File: src/rtl/aes_key_pack_pkg.sv
// Shared types for the byte-serial AES key loader: key length, packed key word and loader states.
package aes_key_pack_pkg;

  localparam int Nk = 4;

  typedef logic [32*Nk-1:0] key_word_t;

  typedef enum logic [1:0] {
    IDLE,
    COLLECT,
    FULL
  } key_pack_state_t;

endpackage

File: src/rtl/aes_key_pack_if.sv
// Byte-stream input and packed-key output handshakes of the key loader.
interface aes_key_pack_if #(
  parameter int NK = aes_key_pack_pkg::Nk
);

  logic            byte_valid;
  logic [7:0]      byte_data;
  logic            byte_last;
  logic            byte_ready;
  logic            clear;
  logic            key_valid;
  logic            key_ready;
  logic [32*NK-1:0] key_out;
  logic            err;

  modport master (
    output byte_valid, byte_data, byte_last, clear, key_ready,
    input  byte_ready, key_valid, key_out, err
  );

  modport slave (
    input  byte_valid, byte_data, byte_last, clear, key_ready,
    output byte_ready, key_valid, key_out, err
  );

endinterface

File: src/rtl/aes_key_pack.sv
// Collects key bytes MSB first into a 32*NK-bit word and hands it off over valid/ready.
module aes_key_pack
  import aes_key_pack_pkg::*;
#(
  parameter int NK = Nk
) (
  input  logic           clock,
  input  logic           reset,
  aes_key_pack_if.slave  kp
);

  localparam int NB = 4 * NK;
  localparam int KW = 32 * NK;
  localparam int CW = $clog2(NB);

  key_pack_state_t state_reg;
  logic [CW-1:0]   count_reg;
  logic [KW-1:0]   sr_reg;
  logic            byte_ready_reg;
  logic            key_valid_reg;
  logic            err_reg;

  assign kp.byte_ready = byte_ready_reg;
  assign kp.key_valid  = key_valid_reg;
  assign kp.key_out    = sr_reg;
  assign kp.err        = err_reg;

  always_ff @(posedge clock) begin
    // clear shares the reset path so it wins over any byte or key transfer
    if (reset || kp.clear) begin
      state_reg      <= IDLE;
      count_reg      <= '0;
      sr_reg         <= '0;
      byte_ready_reg <= 1'b1;
      key_valid_reg  <= 1'b0;
      err_reg        <= 1'b0;
    end else begin
      err_reg <= 1'b0;
      case (state_reg)
        IDLE, COLLECT: begin
          if (kp.byte_valid) begin
            if (count_reg == CW'(NB - 1)) begin
              // byte_last is irrelevant here: the length is fixed by NK
              sr_reg         <= {sr_reg[KW-9:0], kp.byte_data};
              count_reg      <= '0;
              state_reg      <= FULL;
              byte_ready_reg <= 1'b0;
              key_valid_reg  <= 1'b1;
            end else if (kp.byte_last) begin
              sr_reg    <= '0;
              count_reg <= '0;
              state_reg <= IDLE;
              err_reg   <= 1'b1;
            end else begin
              sr_reg    <= {sr_reg[KW-9:0], kp.byte_data};
              count_reg <= count_reg + 1'b1;
              state_reg <= COLLECT;
            end
          end
        end
        FULL: begin
          if (kp.key_ready) begin
            sr_reg         <= '0;
            count_reg      <= '0;
            state_reg      <= IDLE;
            byte_ready_reg <= 1'b1;
            key_valid_reg  <= 1'b0;
          end
        end
        default: begin
          state_reg      <= IDLE;
          count_reg      <= '0;
          sr_reg         <= '0;
          byte_ready_reg <= 1'b1;
          key_valid_reg  <= 1'b0;
        end
      endcase
    end
  end

endmodule

File: src/flat_wrapper.sv
// flat-port wrapper written by rule: the top's interface ports become plain ports
module aes_key_pack_flat import aes_key_pack_pkg::*;
#(
  parameter int NK = Nk
)
  (clock, reset, kp_byte_valid, kp_byte_data, kp_byte_last, kp_clear, kp_key_ready, kp_byte_ready, kp_key_valid, kp_key_out, kp_err);
  aes_key_pack_if #(.NK(NK)) kp_i ();
  input  logic clock;
  input  logic reset;
  input wire logic [$bits(kp_i.byte_valid)-1:0] kp_byte_valid;
  input wire logic [$bits(kp_i.byte_data)-1:0] kp_byte_data;
  input wire logic [$bits(kp_i.byte_last)-1:0] kp_byte_last;
  input wire logic [$bits(kp_i.clear)-1:0] kp_clear;
  input wire logic [$bits(kp_i.key_ready)-1:0] kp_key_ready;
  output wire logic [$bits(kp_i.byte_ready)-1:0] kp_byte_ready;
  output wire logic [$bits(kp_i.key_valid)-1:0] kp_key_valid;
  output wire logic [$bits(kp_i.key_out)-1:0] kp_key_out;
  output wire logic [$bits(kp_i.err)-1:0] kp_err;
  assign kp_i.byte_valid = kp_byte_valid;
  assign kp_i.byte_data = kp_byte_data;
  assign kp_i.byte_last = kp_byte_last;
  assign kp_i.clear = kp_clear;
  assign kp_i.key_ready = kp_key_ready;
  assign kp_byte_ready = kp_i.byte_ready;
  assign kp_key_valid = kp_i.key_valid;
  assign kp_key_out = kp_i.key_out;
  assign kp_err = kp_i.err;
  aes_key_pack #(.NK(NK)) u_core (.clock(clock), .reset(reset), .kp(kp_i));
endmodule
File: config.mk
export PLATFORM = asap7
export DESIGN_NAME = aes_key_pack_flat
export DESIGN_NICKNAME = d
export VERILOG_FILES = /design/src/rtl/aes_key_pack_pkg.sv /design/src/rtl/aes_key_pack_if.sv /design/src/rtl/aes_key_pack.sv /design/src/flat_wrapper.sv
export SDC_FILE = /design/constraint.sdc
export NUM_CORES = 1
export LEC_CHECK = 0
export BUFFER_PORTS_ARGS = -buffer_cell BUFx3_ASAP7_75t_R
export CORE_ASPECT_RATIO = 2
export CORE_MARGIN = 0.75
export CORE_UTILIZATION = 25
export CORNER = TC
export CTS_BUF_LIST = BUFx2_ASAP7_75t_R
export DETAILED_ROUTE_END_ITERATION = 10
export HOLD_SLACK_MARGIN = 10.0
export SLEW_MARGIN = 20
export SYNTH_ARGS = -nofsm -noshare
export SYNTH_HDL_FRONTEND = slang
export SYNTH_SLANG_ARGS = --single-unit
File: constraint.sdc
# times in ps, capacitances in fF
create_clock -name clock -period 236 [get_ports clock]
set_clock_uncertainty 5 [all_clocks]
set_input_delay 47.2 -clock clock [delete_from_list [all_inputs] [get_ports clock]]
set_output_delay 47.2 -clock clock [all_outputs]
set_load 10 [all_outputs]
### Word-level counts from Yosys, hierarchy flattened

Cells that the tools add are included.

| word-level totals | value |
|---|---|
| register bits | 137 |
| input bits | 14 |
| word-level logic and storage cells | 45 |

| operators by class | value |
|---|---|
| $add $sub $neg | 1 |
| equal/unequal tests | 6 |
| mux-type cells | 24 |
| bitwise operators | 2 |
| reduce and logical (&&, ||, !) cells | 6 |

Operators with widths:

| kind | count |
|---|---|
| $mux W128 | 4 |
| $pmux W128 S2 | 1 |
| $mux W4 | 4 |
| $mux W1 | 8 |
| $pmux W4 S2 | 1 |
| $mux W2 | 3 |
| $add A4 B1 Y4 const B | 1 |
| $eq A4 B4 Y1 const B | 1 |
| $ne A2 B2 Y1 const B | 2 |
| $pmux W1 S2 | 2 |
| $pmux W2 S2 | 1 |
| $reduce_or A4 Y1 | 1 |
| $reduce_and A3 Y1 | 1 |
| $eq A2 B1 Y1 const B | 1 |
| $eq A2 B2 Y1 const B | 1 |
| $logic_not A2 Y1 | 1 |
| $ne A2 B1 Y1 const B | 1 |
| $not A1 Y1 | 2 |
| $reduce_and A2 Y1 | 1 |
| $reduce_or A2 Y1 | 1 |
| $logic_or A1 B1 Y1 | 1 |

### Depth between registers and ports, before layout

Gate-level depths: netlist of run 1.

| depth | value |
|---|---|
| depth after elaboration | 5 |
| depth in mapped cells | 7 |
| mapped depth without buffers | 4 |

### Worst setup path before layout of run 1

No wires, ideal clock.

| timing | value |
|---|---|
| path type | register to register |
| start | reg u_core.state_reg[1] |
| end | reg u_core.sr_reg[34] (netlist: u_core.kp.key_out[34]) |
| arrival time | 228.7 ps |
| required time | 213.0 ps |
| setup slack | -15.7 ps |
| stages on the path, launching flop included | 8 |
| buffers on the path | 3 |
| period minus slack after synthesis | 251.7 ps |
| cell sequence | DFFHQNx1 -> INVx1 -> AND3x1 -> BUFx3 -> BUFx3 -> BUFx2 -> OA21x2 -> OA21x2 |

| between the ends | value |
|---|---|
| cells in the longest elaborated chain, start to end | 4 |

RTL lines:

| element | RTL line | RTL |
|---|---|---|
| start: declaration | aes_key_pack.sv:16 | `key_pack_state_t state_reg;` |
| start signal: assignment | aes_key_pack.sv:31 | `state_reg <= IDLE;` |
| start signal: assignment | aes_key_pack.sv:46 | `state_reg <= FULL;` |
| start signal: assignment | aes_key_pack.sv:52 | `state_reg <= IDLE;` |
| $eq A2 B1 Y1 / $logic_not A2 Y1 (equally long branches) | aes_key_pack.sv:39 | `case (state_reg)` |
| $reduce_or A2 Y1 | aes_key_pack.sv:39 |  |
| $ne A2 B2 Y1 (no source line) | - |  |
| $reduce_and A2 Y1 (no source line) | - |  |
| end signal: assignment | aes_key_pack.sv:44 | `sr_reg <= {sr_reg[KW-9:0], kp.byte_data};` |
| end signal: assignment | aes_key_pack.sv:55 | `sr_reg <= {sr_reg[KW-9:0], kp.byte_data};` |
| end: declaration | aes_key_pack.sv:18 | `logic [KW-1:0] sr_reg;` |

Parallel ways exist; a longest one is shown, timed or not.
A chain may end at the register's enable or synchronous reset.

### Final worst setup path of run 1

| timing | value |
|---|---|
| start | reg u_core.count_reg[1] |
| end | reg u_core.sr_reg[115] (netlist: u_core.kp.key_out[115]) |

| between the ends | value |
|---|---|
| cells in the longest elaborated chain, start to end | 4 |

RTL lines:

| element | RTL line | RTL |
|---|---|---|
| start: declaration | aes_key_pack.sv:17 | `logic [CW-1:0] count_reg;` |
| start signal: assignment | aes_key_pack.sv:56 | `count_reg <= count_reg + 1'b1;` |
| $eq A4 B4 Y1 | aes_key_pack.sv:42 | `if (count_reg == CW'(NB - 1)) begin` |
| $mux W128 | aes_key_pack.sv:42 |  |
| $mux W128 | aes_key_pack.sv:41 | `if (kp.byte_valid) begin` |
| $pmux W128 S2 | aes_key_pack.sv:39 |  |

Every way passes these cells. The select of a mux whose other input is x is not followed.

==> flow_metrics.py, run 1 <==
metrics = {
    "setup_path": {
        "cp_data_arrival_time_ps": 331,
        "worst-path-buf-inv": 2,
        "setup.worst_path.class": "flop to flop",
        "max_stage_delay_ps": 60,
        "crit_slowest_cell": "DFFHQNx1",
        "critPathCaptureType": "flop",
        "cp_num_cells": 6,
        "critPathTopFamily": "simple AND/OR/NAND/NOR gates",
        "rr_worst_depth": 6,
        "critPathRequiredTime_ps": 305,
        "crit_fanout": 37,
        "start_kind": "flop",
        "path_cells": "OR4x2 > AOI21x1 > BUFx6f > BUFx16f > AND2x2 > OA21x2",
    },
    "layout": {
        "diodes": 0,
        "area_growth_pct": 51.5,
        "fin_util_pct": 38.1,
        "n_fill_cell": 1686,
        "nets": 1061,
        "drive_gt1_share_pct": 84.3,
        "largest_register_ffs": 128,
    },
    "synthesis": {
        "synth_comb_area_leader": "compound AO/OA/AOI/OAI gates",
        "synthSimpleGateAreaFrac_pct": 14.1,
        "yosysUniqueCellTypes": 21,
        "yosysMostFrequentCell": "OA21x2",
        "synth_compound_area_share_pct": 30.3,
        "synth_top_area_share_pct": 43.5,
        "yosysWarnings": 1,
        "synth_seq_cells": 137,
        "ys_top_cells_by_count": "OA21x2, INVx1, DFFHQNx1",
        "synth_cells": 751,
        "async_flop_share_pct": 0,
        "yosys.area.top_type": "DFFHQNx1",
        "synthXorXnorAreaFrac_pct": 0,
        "synth_area_leaders": "DFFHQNx1, OA21x2, AND2x2",
        "ys.flop_type": "DFFHQNx1",
        "syn_nets": 765,
        "syn_avg_cell_area_sq_um": 0.122,
        "yosys.area_share.adder_pct": 0,
        "seq_area_frac_synth_pct": 43.5,
        "syn_area_sq_um": 91.9,
    },
    "place": {
        "place_ws_ps": -29.2,
        "routabilityCongestion": 0.528,
        "io_buffers": 144,
        "hpwlAfterDp_mm": 1.40,
    },
    "clock_tree": {
        "htreeDepth": 4,
        "clk_pin_slew_worst_paths_ps": 38,
        "clk_latency_ps": 89,
        "numCtsBuffers": 17,
        "clock_path_buffers": 2,
        "clock_sinks": 137,
        "cts_tree": "built",
        "cts_root_buf": "BUFx2",
    },
    "timing": {
        "grt_setup_unrepaired": "true",
        "setup_viol": 243,
        "timing.fmax_mhz": 3820,
        "slew_violations": 0,
        "tightest_slew_ps": 113,
        "setup_ws_ps": -26.1,
        "hold_viol_final": 0,
        "fin_crit_sh_pct": 111,
        "period_needed_ps": 262,
        "maxSlewHeadroom_pct": 64.8,
    },
    "power": {
        "ir_worst_vdd_uv": 2600,
        "power.total_mw": 1.15,
        "p_leak_nw": 204,
        "pwr_density_cell_nw_per_um2": 8230,
    },
    "drt": {
        "wirelength_mm": 2.42,
        "drc": 0,
        "post_drt_wl_per_cell_um": 1.92,
        "ant_nets": 0,
        "via_count": 7126,
        "dr.pass1.iters": 4,
        "drtIter0Drc": 159,
        "vias_per_cell": 5.66,
    },
    "status": {
        "violations": "setup timing",
        "status": "finished, violations left",
    },
    "global_route": {
        "first_global_vias": 6620,
        "grt.overflow.total": 0,
        "grt_usage_pct": 6.80,
        "grt_pass1_wl_mm": 3.62,
        "grt_max_degree": 56,
    },
    "floorplanning": {
        "start_util_pct": 25.1,
        "rows": 100,
        "fp.dieH_um": 28.6,
        "die_area_sq_um": 431,
        "ioPinCount": 145,
        "die_w_um": 15.1,
        "core_sq_um": 366,
    },
    "min_path": {
        "holdPathStages": 5,
        "min_path_type": "input port to flop",
    },
    "flow_run": {
        "max_cap_violations": 0,
    },
}
## logic make-up (layout without fill, tap and decap cells)
family,count (synthesis),after routing
AO/OA/AOI/OAI,271,271
buffers and inverters,196,505
flip-flops,137,137
AND/OR/NAND/NOR,147,147
## worst reg2reg max path: cells and delay by family, from the launching register on
kind            cells  stage delay (ps)
compound gates      2               36
simple gates        2               97
buf+inv             2               52
flops               1               60
## stage by stage
stage / instance area [sq um] / TNS, ps / hold slack [ps] / cells
3_5_place_dp: 109 / -2713 / 64.5 / 1059
6_report: 139 / -2342 / 22.1 / 1260
5_1_grt: 139 / -5721 / 10.6 / 1260
4_1_cts: 133 / -3064 / 10.4 / 1217
3_3_place_gp: 109 / -2409 / 65.0 / 1059
2_1_floorplan: 92.8 / -1137 / 44.3 / 751
## repair_timing
item	CTS	global route
resized for setup	400	45
hold endpoints to repair	17	9
hold buffers	26	9
cloned	5	2
endpoints found under the setup margin	263	262
setup buffers	95	32
pin swaps	6	20
## cell usage in the layout, fill, tap and decap left out, drive strengths merged
cell type,instances
NAND2,1
AND4,2
NOR2,2
OAI21,1
OR3,2
BUF,351
AO21,3
AND2,134
OR2,2
OA211,1
AND3,3
AOI211,2
OR4,1
DFFHQN,137
INV,154
OA21,262
AO32,1
AOI21,1
## power by group
group | total [mW] | internal (mW) | switching [mW]
Sequential | 0.683 | 0.682 | 0.000741
Combinational | 0.0950 | 0.0430 | 0.0519
Clock | 0.370 | 0.0960 | 0.274
## area by class of cell
class / instances / area [sq um] / area share, %
multi-input combinational: 418 / 43.6 / 31.3
clock buffer: 17 / 1.24 / 0.889
sequential: 137 / 39.9 / 28.7
clock inverter: 15 / 1.08 / 0.774
tap: 200 / 5.83 / 4.19
inverter: 139 / 7.93 / 5.69
timing repair buffer: 334 / 39.7 / 28.5
## path summary, 6_finish.rpt
kind | slack, ps | startpoint | endpoint
setup reg to reg | -26 | u_core.count_reg[1] | u_core.kp.key_out[115]
hold reg to reg | 70 | u_core.count_reg[3] | u_core.count_reg[3]
hold / removal | 22 | kp_byte_valid | u_core.kp.err
setup / recovery | -26 | u_core.count_reg[1] | u_core.kp.key_out[115]
## layer usage
metal	global-route usage (%)	part of all wire (%)	routed length, um	vias up
M7	0	0	0	-
M6	0	0	0	0
M5	2.72	3.8	92	0
M4	2.29	6.1	148	75
M3	14.3	52	1240	293
M2	13.8	38	929	3811
M1	-	-	-	2947
Note: power is estimated with default switching activity, not from simulation.
==> run 2: changes to the inputs <==
--- a/config.mk
+++ b/config.mk
@@ -8,11 +8,12 @@
 export BUFFER_PORTS_ARGS = -buffer_cell BUFx3_ASAP7_75t_R
 export CORE_ASPECT_RATIO = 2
 export CORE_MARGIN = 0.75
-export CORE_UTILIZATION = 25
+export CORE_UTILIZATION = 39
 export CORNER = TC
 export CTS_BUF_LIST = BUFx2_ASAP7_75t_R
 export DETAILED_ROUTE_END_ITERATION = 10
 export HOLD_SLACK_MARGIN = 10.0
+export RECOVER_POWER = 50
 export SLEW_MARGIN = 20
 export SYNTH_ARGS = -nofsm -noshare
 export SYNTH_HDL_FRONTEND = slang
==> run 2 against run 1 <==
The run still ends with setup timing unresolved. Final cell count decreased by 0.63%. Sequential power about the same. Register-to-register slack improved by 11 ps. Clock power decreased by 6.2%. Flip-flop and latch count unchanged. First-iteration DRC count decreased by 33%. Routed wire length decreased by 8.9%. Cell area increased by 1.1%. Critical endpoint is now u_core.kp.key_out[87].
==> flow_metrics.py, run 2 (synthesized netlist as in run 1, its figures left out) <==
metrics = {
    "min_path": {
        "min_path_type": "input port to flop",
        "holdPathStages": 5,
    },
    "layout": {
        "largest_register_ffs": 128,
        "diodes": 0,
        "seqCellArea_sq_um": 39.9,
        "nets": 1093,
        "final_cell_mix": "OA21x2, BUFx3, BUFx6f",
        "area_growth_pct": 53.1,
        "multi_input_area_sq_um": 43.0,
        "final_common_cell": "OA21x2",
        "n_fill_cell": 1170,
        "design_area_sq_um": 141,
        "drive_gt1_share_pct": 85.0,
    },
    "drt": {
        "dr_wl_m3_mm": 1.13,
        "wirelength_mm": 2.20,
        "post_drt_wl_per_cell_um": 1.76,
        "m2Wirelength_um": 835,
        "dr.pass1.iters": 2,
        "vias_per_cell": 5.76,
        "drc": 0,
        "ant_nets": 0,
        "drtIter0Drc": 106,
        "m4_length_um": 177,
        "via_count": 7215,
    },
    "timing": {
        "period_needed_ps": 251,
        "hold_viol_final": 0,
        "maxSlewHeadroom_pct": 79.9,
        "grt_setup_unrepaired": "true",
        "setup_ws_ps": -14.9,
        "tns_ps": -1260,
        "timing.fmax_mhz": 3990,
        "setup_viol": 147,
        "tightest_slew_ps": 64.3,
        "fin_crit_sh_pct": 106,
        "slew_violations": 0,
    },
    "floorplanning": {
        "start_util_pct": 39.4,
        "core_sq_um": 233,
        "rows": 80,
        "die_w_um": 12.4,
        "ioPinCount": 145,
        "die_area_sq_um": 287,
        "fp.dieH_um": 23.2,
    },
    "place": {
        "dpl_cell_area_sq_um": 110,
        "hpwlAfterDp_mm": 1.41,
        "io_buffers": 144,
        "routabilityCongestion": 0.537,
        "place_ws_ps": -9.82,
    },
    "clock_tree": {
        "clk_latency_ps": 86,
        "cts_tree": "built",
        "cts_root_buf": "BUFx2",
        "clock_path_buffers": 2,
        "clock_sinks": 137,
        "htreeDepth": 4,
        "numCtsBuffers": 17,
        "clk_pin_slew_worst_paths_ps": 37,
    },
    "global_route": {
        "grt.overflow.total": 0,
        "grt_usage_pct": 9.34,
        "first_global_vias": 6816,
        "grt_pass1_wl_mm": 3.37,
        "grt_max_degree": 67,
    },
    "setup_path": {
        "critPathCaptureType": "flop",
        "crit_fanout": 33,
        "critPathRequiredTime_ps": 302,
        "path_cells": "OR4x2 > AOI21x1 > BUFx3 > BUFx10 > AND2x2 > OA21x2",
        "rr_worst_depth": 6,
        "start_kind": "flop",
        "max_stage_delay_ps": 58,
        "crit_slowest_cell": "DFFHQNx1",
        "setup.worst_path.class": "flop to flop",
        "cp_data_arrival_time_ps": 317,
        "worst-path-buf-inv": 2,
        "cp_num_cells": 6,
        "critPathTopFamily": "simple AND/OR/NAND/NOR gates",
    },
    "power": {
        "power.total_mw": 1.12,
        "p_leak_nw": 211,
        "pwr_density_cell_nw_per_um2": 7980,
        "ir_worst_vdd_uv": 5570,
    },
    "flow_run": {
        "max_cap_violations": 0,
    },
    "status": {
        "status": "finished, violations left",
        "violations": "setup timing",
    },
}
## run 2: changes by cell type in the layout (fill, tap and decap cells not counted), moves of 4 or more
cell	delta
AND2x4	-8
BUFx3	+24
AND2x2	+8
BUFx6f	+18
BUFx12f	+5
BUFx2	-4
## run 2: per-layer routing
| layer | vias up | part of all wire [%] | global-route usage, % |
|---|---|---|---|
| M1 | 3011 | - | - |
| M6 | 0 | 0 | 0 |
| M7 | - | 0 | 0 |
| M4 | 67 | 8.0 | 3.96 |
| M5 | 0 | 2.6 | 2.88 |
| M3 | 335 | 51 | 19.4 |
| M2 | 3802 | 38 | 19.3 |
## run 2: worst reg2reg max path: cells and delay by family, from the launching register on
| kind | cells | stage delay, ps |
|---|---|---|
| and+or+nand+nor | 2 | 80 |
| buffers and inverters | 2 | 58 |
| DFF | 1 | 58 |
| AOI/OAI and AO/OA | 2 | 39 |
## run 2: cell type report
class                           instances  share of cell area [%]
Multi-Input combinational cell        418                    30.6
Sequential cell                       137                    28.4
Inverter                              139                    5.65
Clock buffer                           20                    1.04
Tap cell                              160                    3.31
Clock inverter                         12                   0.538
Timing Repair Buffer                  366                    30.5
## run 2: path summary, 6_finish.rpt
path	startpoint	to	slack, ps
worst min register to register	u_core.count_reg[3]	u_core.count_reg[3]	67
worst max register to register	u_core.count_reg[2]	u_core.kp.key_out[87]	-15
worst min-delay path	kp_byte_last	u_core.kp.err	21
worst max-delay path	u_core.count_reg[2]	u_core.kp.key_out[87]	-15
## run 2: power breakdown
part | internal [mW] | switching, mW | total, mW
logic | 0.0428 | 0.0505 | 0.0935
registers | 0.682 | 0.000703 | 0.683
clock network | 0.0994 | 0.247 | 0.347
total | 0.825 | 0.298 | 1.12
## run 2: timing repair
| action | 4_1_cts | 5_1_grt |
|---|---|---|
| pin swaps | 13 | 14 |
| setup endpoints to repair | 259 | 259 |
| gates cloned | 0 | 2 |
| setup buffers | 97 | 55 |
| hold buffers | 26 | 0 |
| resized for setup | 414 | 37 |
| endpoints found under the hold margin | 21 | 0 |
## run 2: through the flow
step,util (%),cells,hold slack [ps]
4_1_cts,57.5,1196,15.0
3_5_place_dp,47.3,1041,65.0
5_1_grt,60.4,1252,10.1
6_report,60.4,1252,21.3
2_1_floorplan,-,751,44.3
3_3_place_gp,47.3,1041,64.8
==> run 3: changes to the inputs <==
--- a/config.mk
+++ b/config.mk
@@ -5,6 +5,7 @@
 export SDC_FILE = /design/constraint.sdc
 export NUM_CORES = 1
 export LEC_CHECK = 0
+export ABC_AREA = 1
 export BUFFER_PORTS_ARGS = -buffer_cell BUFx3_ASAP7_75t_R
 export CORE_ASPECT_RATIO = 2
 export CORE_MARGIN = 0.75
==> run 3 against run 2 <==
The flow still finishes with violations (setup timing). Clock power is 5% higher. Hold slack better by 6.6 ps. Setup slack worse by 13 ps. Core utilization is 6.7 points higher. Sequential power hardly changed. Via count is 29% higher. Routed wire length is 34% higher. Sequential share of layout area is 6.5 points lower. Critical path type unchanged. Critical endpoint is now u_core.kp.key_out[48]. Largest cell class is now non-clock buffers. Largest power group unchanged.
==> flow_metrics.py, run 3 <==
metrics = {
    "synthesis": {
        "yosysUniqueCellTypes": 19,
        "synth_seq_cells": 137,
        "async_flop_share_pct": 0,
        "yosys.area_share.adder_pct": 0,
        "synth_comb_area_leader": "compound AO/OA/AOI/OAI gates",
        "syn_avg_cell_area_sq_um": 0.120,
        "syn_nets": 912,
        "synthSimpleGateAreaFrac_pct": 22.6,
        "synth_area_leaders": "DFFHQNx1, AOI21x1, OAI21x1",
        "yosysWarnings": 1,
        "ys_top_cells_by_count": "INVx1, DFFHQNx1, AOI21x1",
        "ys.flop_type": "DFFHQNx1",
        "syn_area_sq_um": 108,
        "synth_cells": 898,
        "synth_top_area_share_pct": 37.1,
        "synthXorXnorAreaFrac_pct": 0,
        "synth_compound_area_share_pct": 29.4,
        "seq_area_frac_synth_pct": 37.1,
        "yosysMostFrequentCell": "INVx1",
        "yosys.area.top_type": "DFFHQNx1",
    },
    "min_path": {
        "min_path_type": "input port to flop",
    },
    "setup_path": {
        "cp_data_arrival_time_ps": 341,
        "crit_slowest_cell": "DFFHQNx1",
        "max_stage_delay_ps": 70,
        "critPathRequiredTime_ps": 312,
        "crit_fanout": 8,
        "start_kind": "flop",
        "path_cells": "BUFx4 > AOI21x1 > NOR2x2 > BUFx6f > BUFx6f > BUFx12f > NAND2x2 > AOI21x1",
        "setup.worst_path.class": "flop to flop",
        "critPathCaptureType": "flop",
    },
    "global_route": {
        "grt.overflow.total": 0,
        "first_global_vias": 8765,
        "grt_usage_pct": 10.2,
        "grt_max_degree": 38,
        "grt_pass1_wl_mm": 4.30,
    },
    "power": {
        "swShare_pct": 30.2,
        "p_switching_mw": 0.376,
        "pwr_density_cell_nw_per_um2": 6820,
        "pwr-share-clk_pct": 29.2,
        "seq_power_share_pct": 54.9,
        "p_int_mw": 0.868,
        "combPwrFrac_pct": 15.9,
        "ir_worst_vdd_uv": 3300,
        "p_leak_nw": 239,
    },
    "clock_tree": {
        "clock_sinks": 137,
        "cts_root_buf": "BUFx2",
        "htreeDepth": 4,
        "cts_tree": "built",
        "clk_pin_slew_worst_paths_ps": 37,
        "numCtsBuffers": 17,
        "clk_latency_ps": 89,
        "clock_path_buffers": 2,
    },
    "drt": {
        "vias_per_cell": 5.82,
        "drc": 0,
        "ant_nets": 0,
        "wirelength_mm": 2.94,
        "via_count": 9308,
        "drtIter0Drc": 61,
        "post_drt_wl_per_cell_um": 1.84,
        "dr.pass1.iters": 3,
    },
    "place": {
        "io_buffers": 144,
        "dpl_cell_area_sq_um": 125,
        "place_ws_ps": -2.99,
        "dp_cells": 1183,
        "routabilityCongestion": 0.530,
        "hpwlAfterDp_mm": 1.62,
    },
    "floorplanning": {
        "die_w_um": 13.2,
        "core_sq_um": 272,
        "start_util_pct": 39.5,
        "ioPinCount": 145,
        "fp.dieH_um": 25.0,
        "rows": 86,
        "die_area_sq_um": 331,
    },
    "timing": {
        "fin_crit_sh_pct": 112,
        "period_needed_ps": 264,
        "setup_ws_ps": -28.3,
        "tightest_slew_ps": 91.4,
        "hold_viol_final": 0,
        "grt_setup_unrepaired": "true",
        "maxSlewHeadroom_pct": 71.4,
        "timing.fmax_mhz": 3780,
        "tns_ps": -2510,
        "setup_viol": 246,
        "slew_violations": 0,
        "fin_hold_ws_ps": 28.0,
    },
    "layout": {
        "largest_register_ffs": 128,
        "area_growth_pct": 69.7,
        "diodes": 0,
        "design_area_sq_um": 182,
        "nets": 1429,
        "drive_gt1_share_pct": 58.7,
        "fin_cells": 1600,
        "n_fill_cell": 1369,
        "final_common_cell": "BUFx3",
        "final_cell_mix": "BUFx3, BUFx6f, DFFHQNx1",
    },
    "status": {
        "violations": "setup timing",
        "status": "finished, violations left",
    },
    "flow_run": {
        "max_cap_violations": 0,
    },
}
run 3: path summary, 6_finish.rpt:
path | cells past startpoint | startpoint | endpoint | slack, ps
setup reg to reg | 8 | u_core.state_reg[1] | u_core.kp.key_out[48] | -28
setup / recovery | 8 | u_core.state_reg[1] | u_core.kp.key_out[48] | -28
hold / removal | 6 | reset | u_core.count_reg[0] | 28
hold reg to reg | 2 | u_core.kp.key_valid | u_core.kp.key_valid | 62
run 3: power groups by stage:
stage / logic, mW / clock network [mW] / registers (mW)
4_1_cts: 0.152 / 0.369 / 0.683
3_3_place_gp: 0.113 / 0 / 0.715
5_1_grt: 0.204 / 0.390 / 0.683
6_report: 0.197 / 0.363 / 0.683
3_5_place_dp: 0.113 / 0 / 0.715
2_1_floorplan: 0.0934 / 0 / 0.715
run 3: worst max-delay path: cells and delay by family (launching register included):
kind            cells  cell delay, ps
buf+inv             4             104
compound gates      2              29
flops               1              70
simple gates        2              40
run 3: repair_timing:
action | in CTS | in global routing
gates resized for setup | 467 | 156
endpoints found under the hold margin | 23 | 1
endpoints found under the setup margin | 244 | 256
gates cloned | 7 | 21
hold buffers | 37 | 1
setup buffers | 224 | 100
pin swaps | 14 | 57
run 3: stage by stage:
stage               power (mW)  utilization (%)
finish                    1.24             67.1
global route              1.28             67.1
CTS                       1.20             60.2
detailed placement       0.828             45.9
global placement         0.828             45.9
floorplan                0.808                -
run 3: cell families (layout without fill, tap and decap cells):
kind of cell | Yosys count | in the layout
flip-flops | 137 | 137
AO/OA/AOI/OAI | 271 | 271
buffers and inverters | 214 | 744
AND/OR/NAND/NOR | 276 | 276
run 3: layer usage:
metal / part of all wire, % / global-route usage (%) / wire (um) / up-vias
M7: 0 / 0 / 0 / -
M1: - / - / - / 3808
M4: 5.6 / 3.05 / 165 / 75
M6: 0 / 0 / 0 / 0
M3: 57 / 23.2 / 1690 / 381
M2: 34 / 20.0 / 1010 / 5044
M5: 2.6 / 3.04 / 77 / 0
run 3: layout make-up:
type	instances	area [sq um]	share of cell area [%]
repair buffers	569	65.2	35.7
multi-input cells	547	61.8	33.9
flip-flops and latches	137	39.9	21.9
inverters	143	8.25	4.52
well taps	172	5.02	2.75
clock buffers	21	1.53	0.839
clock inverters	11	0.714	0.391
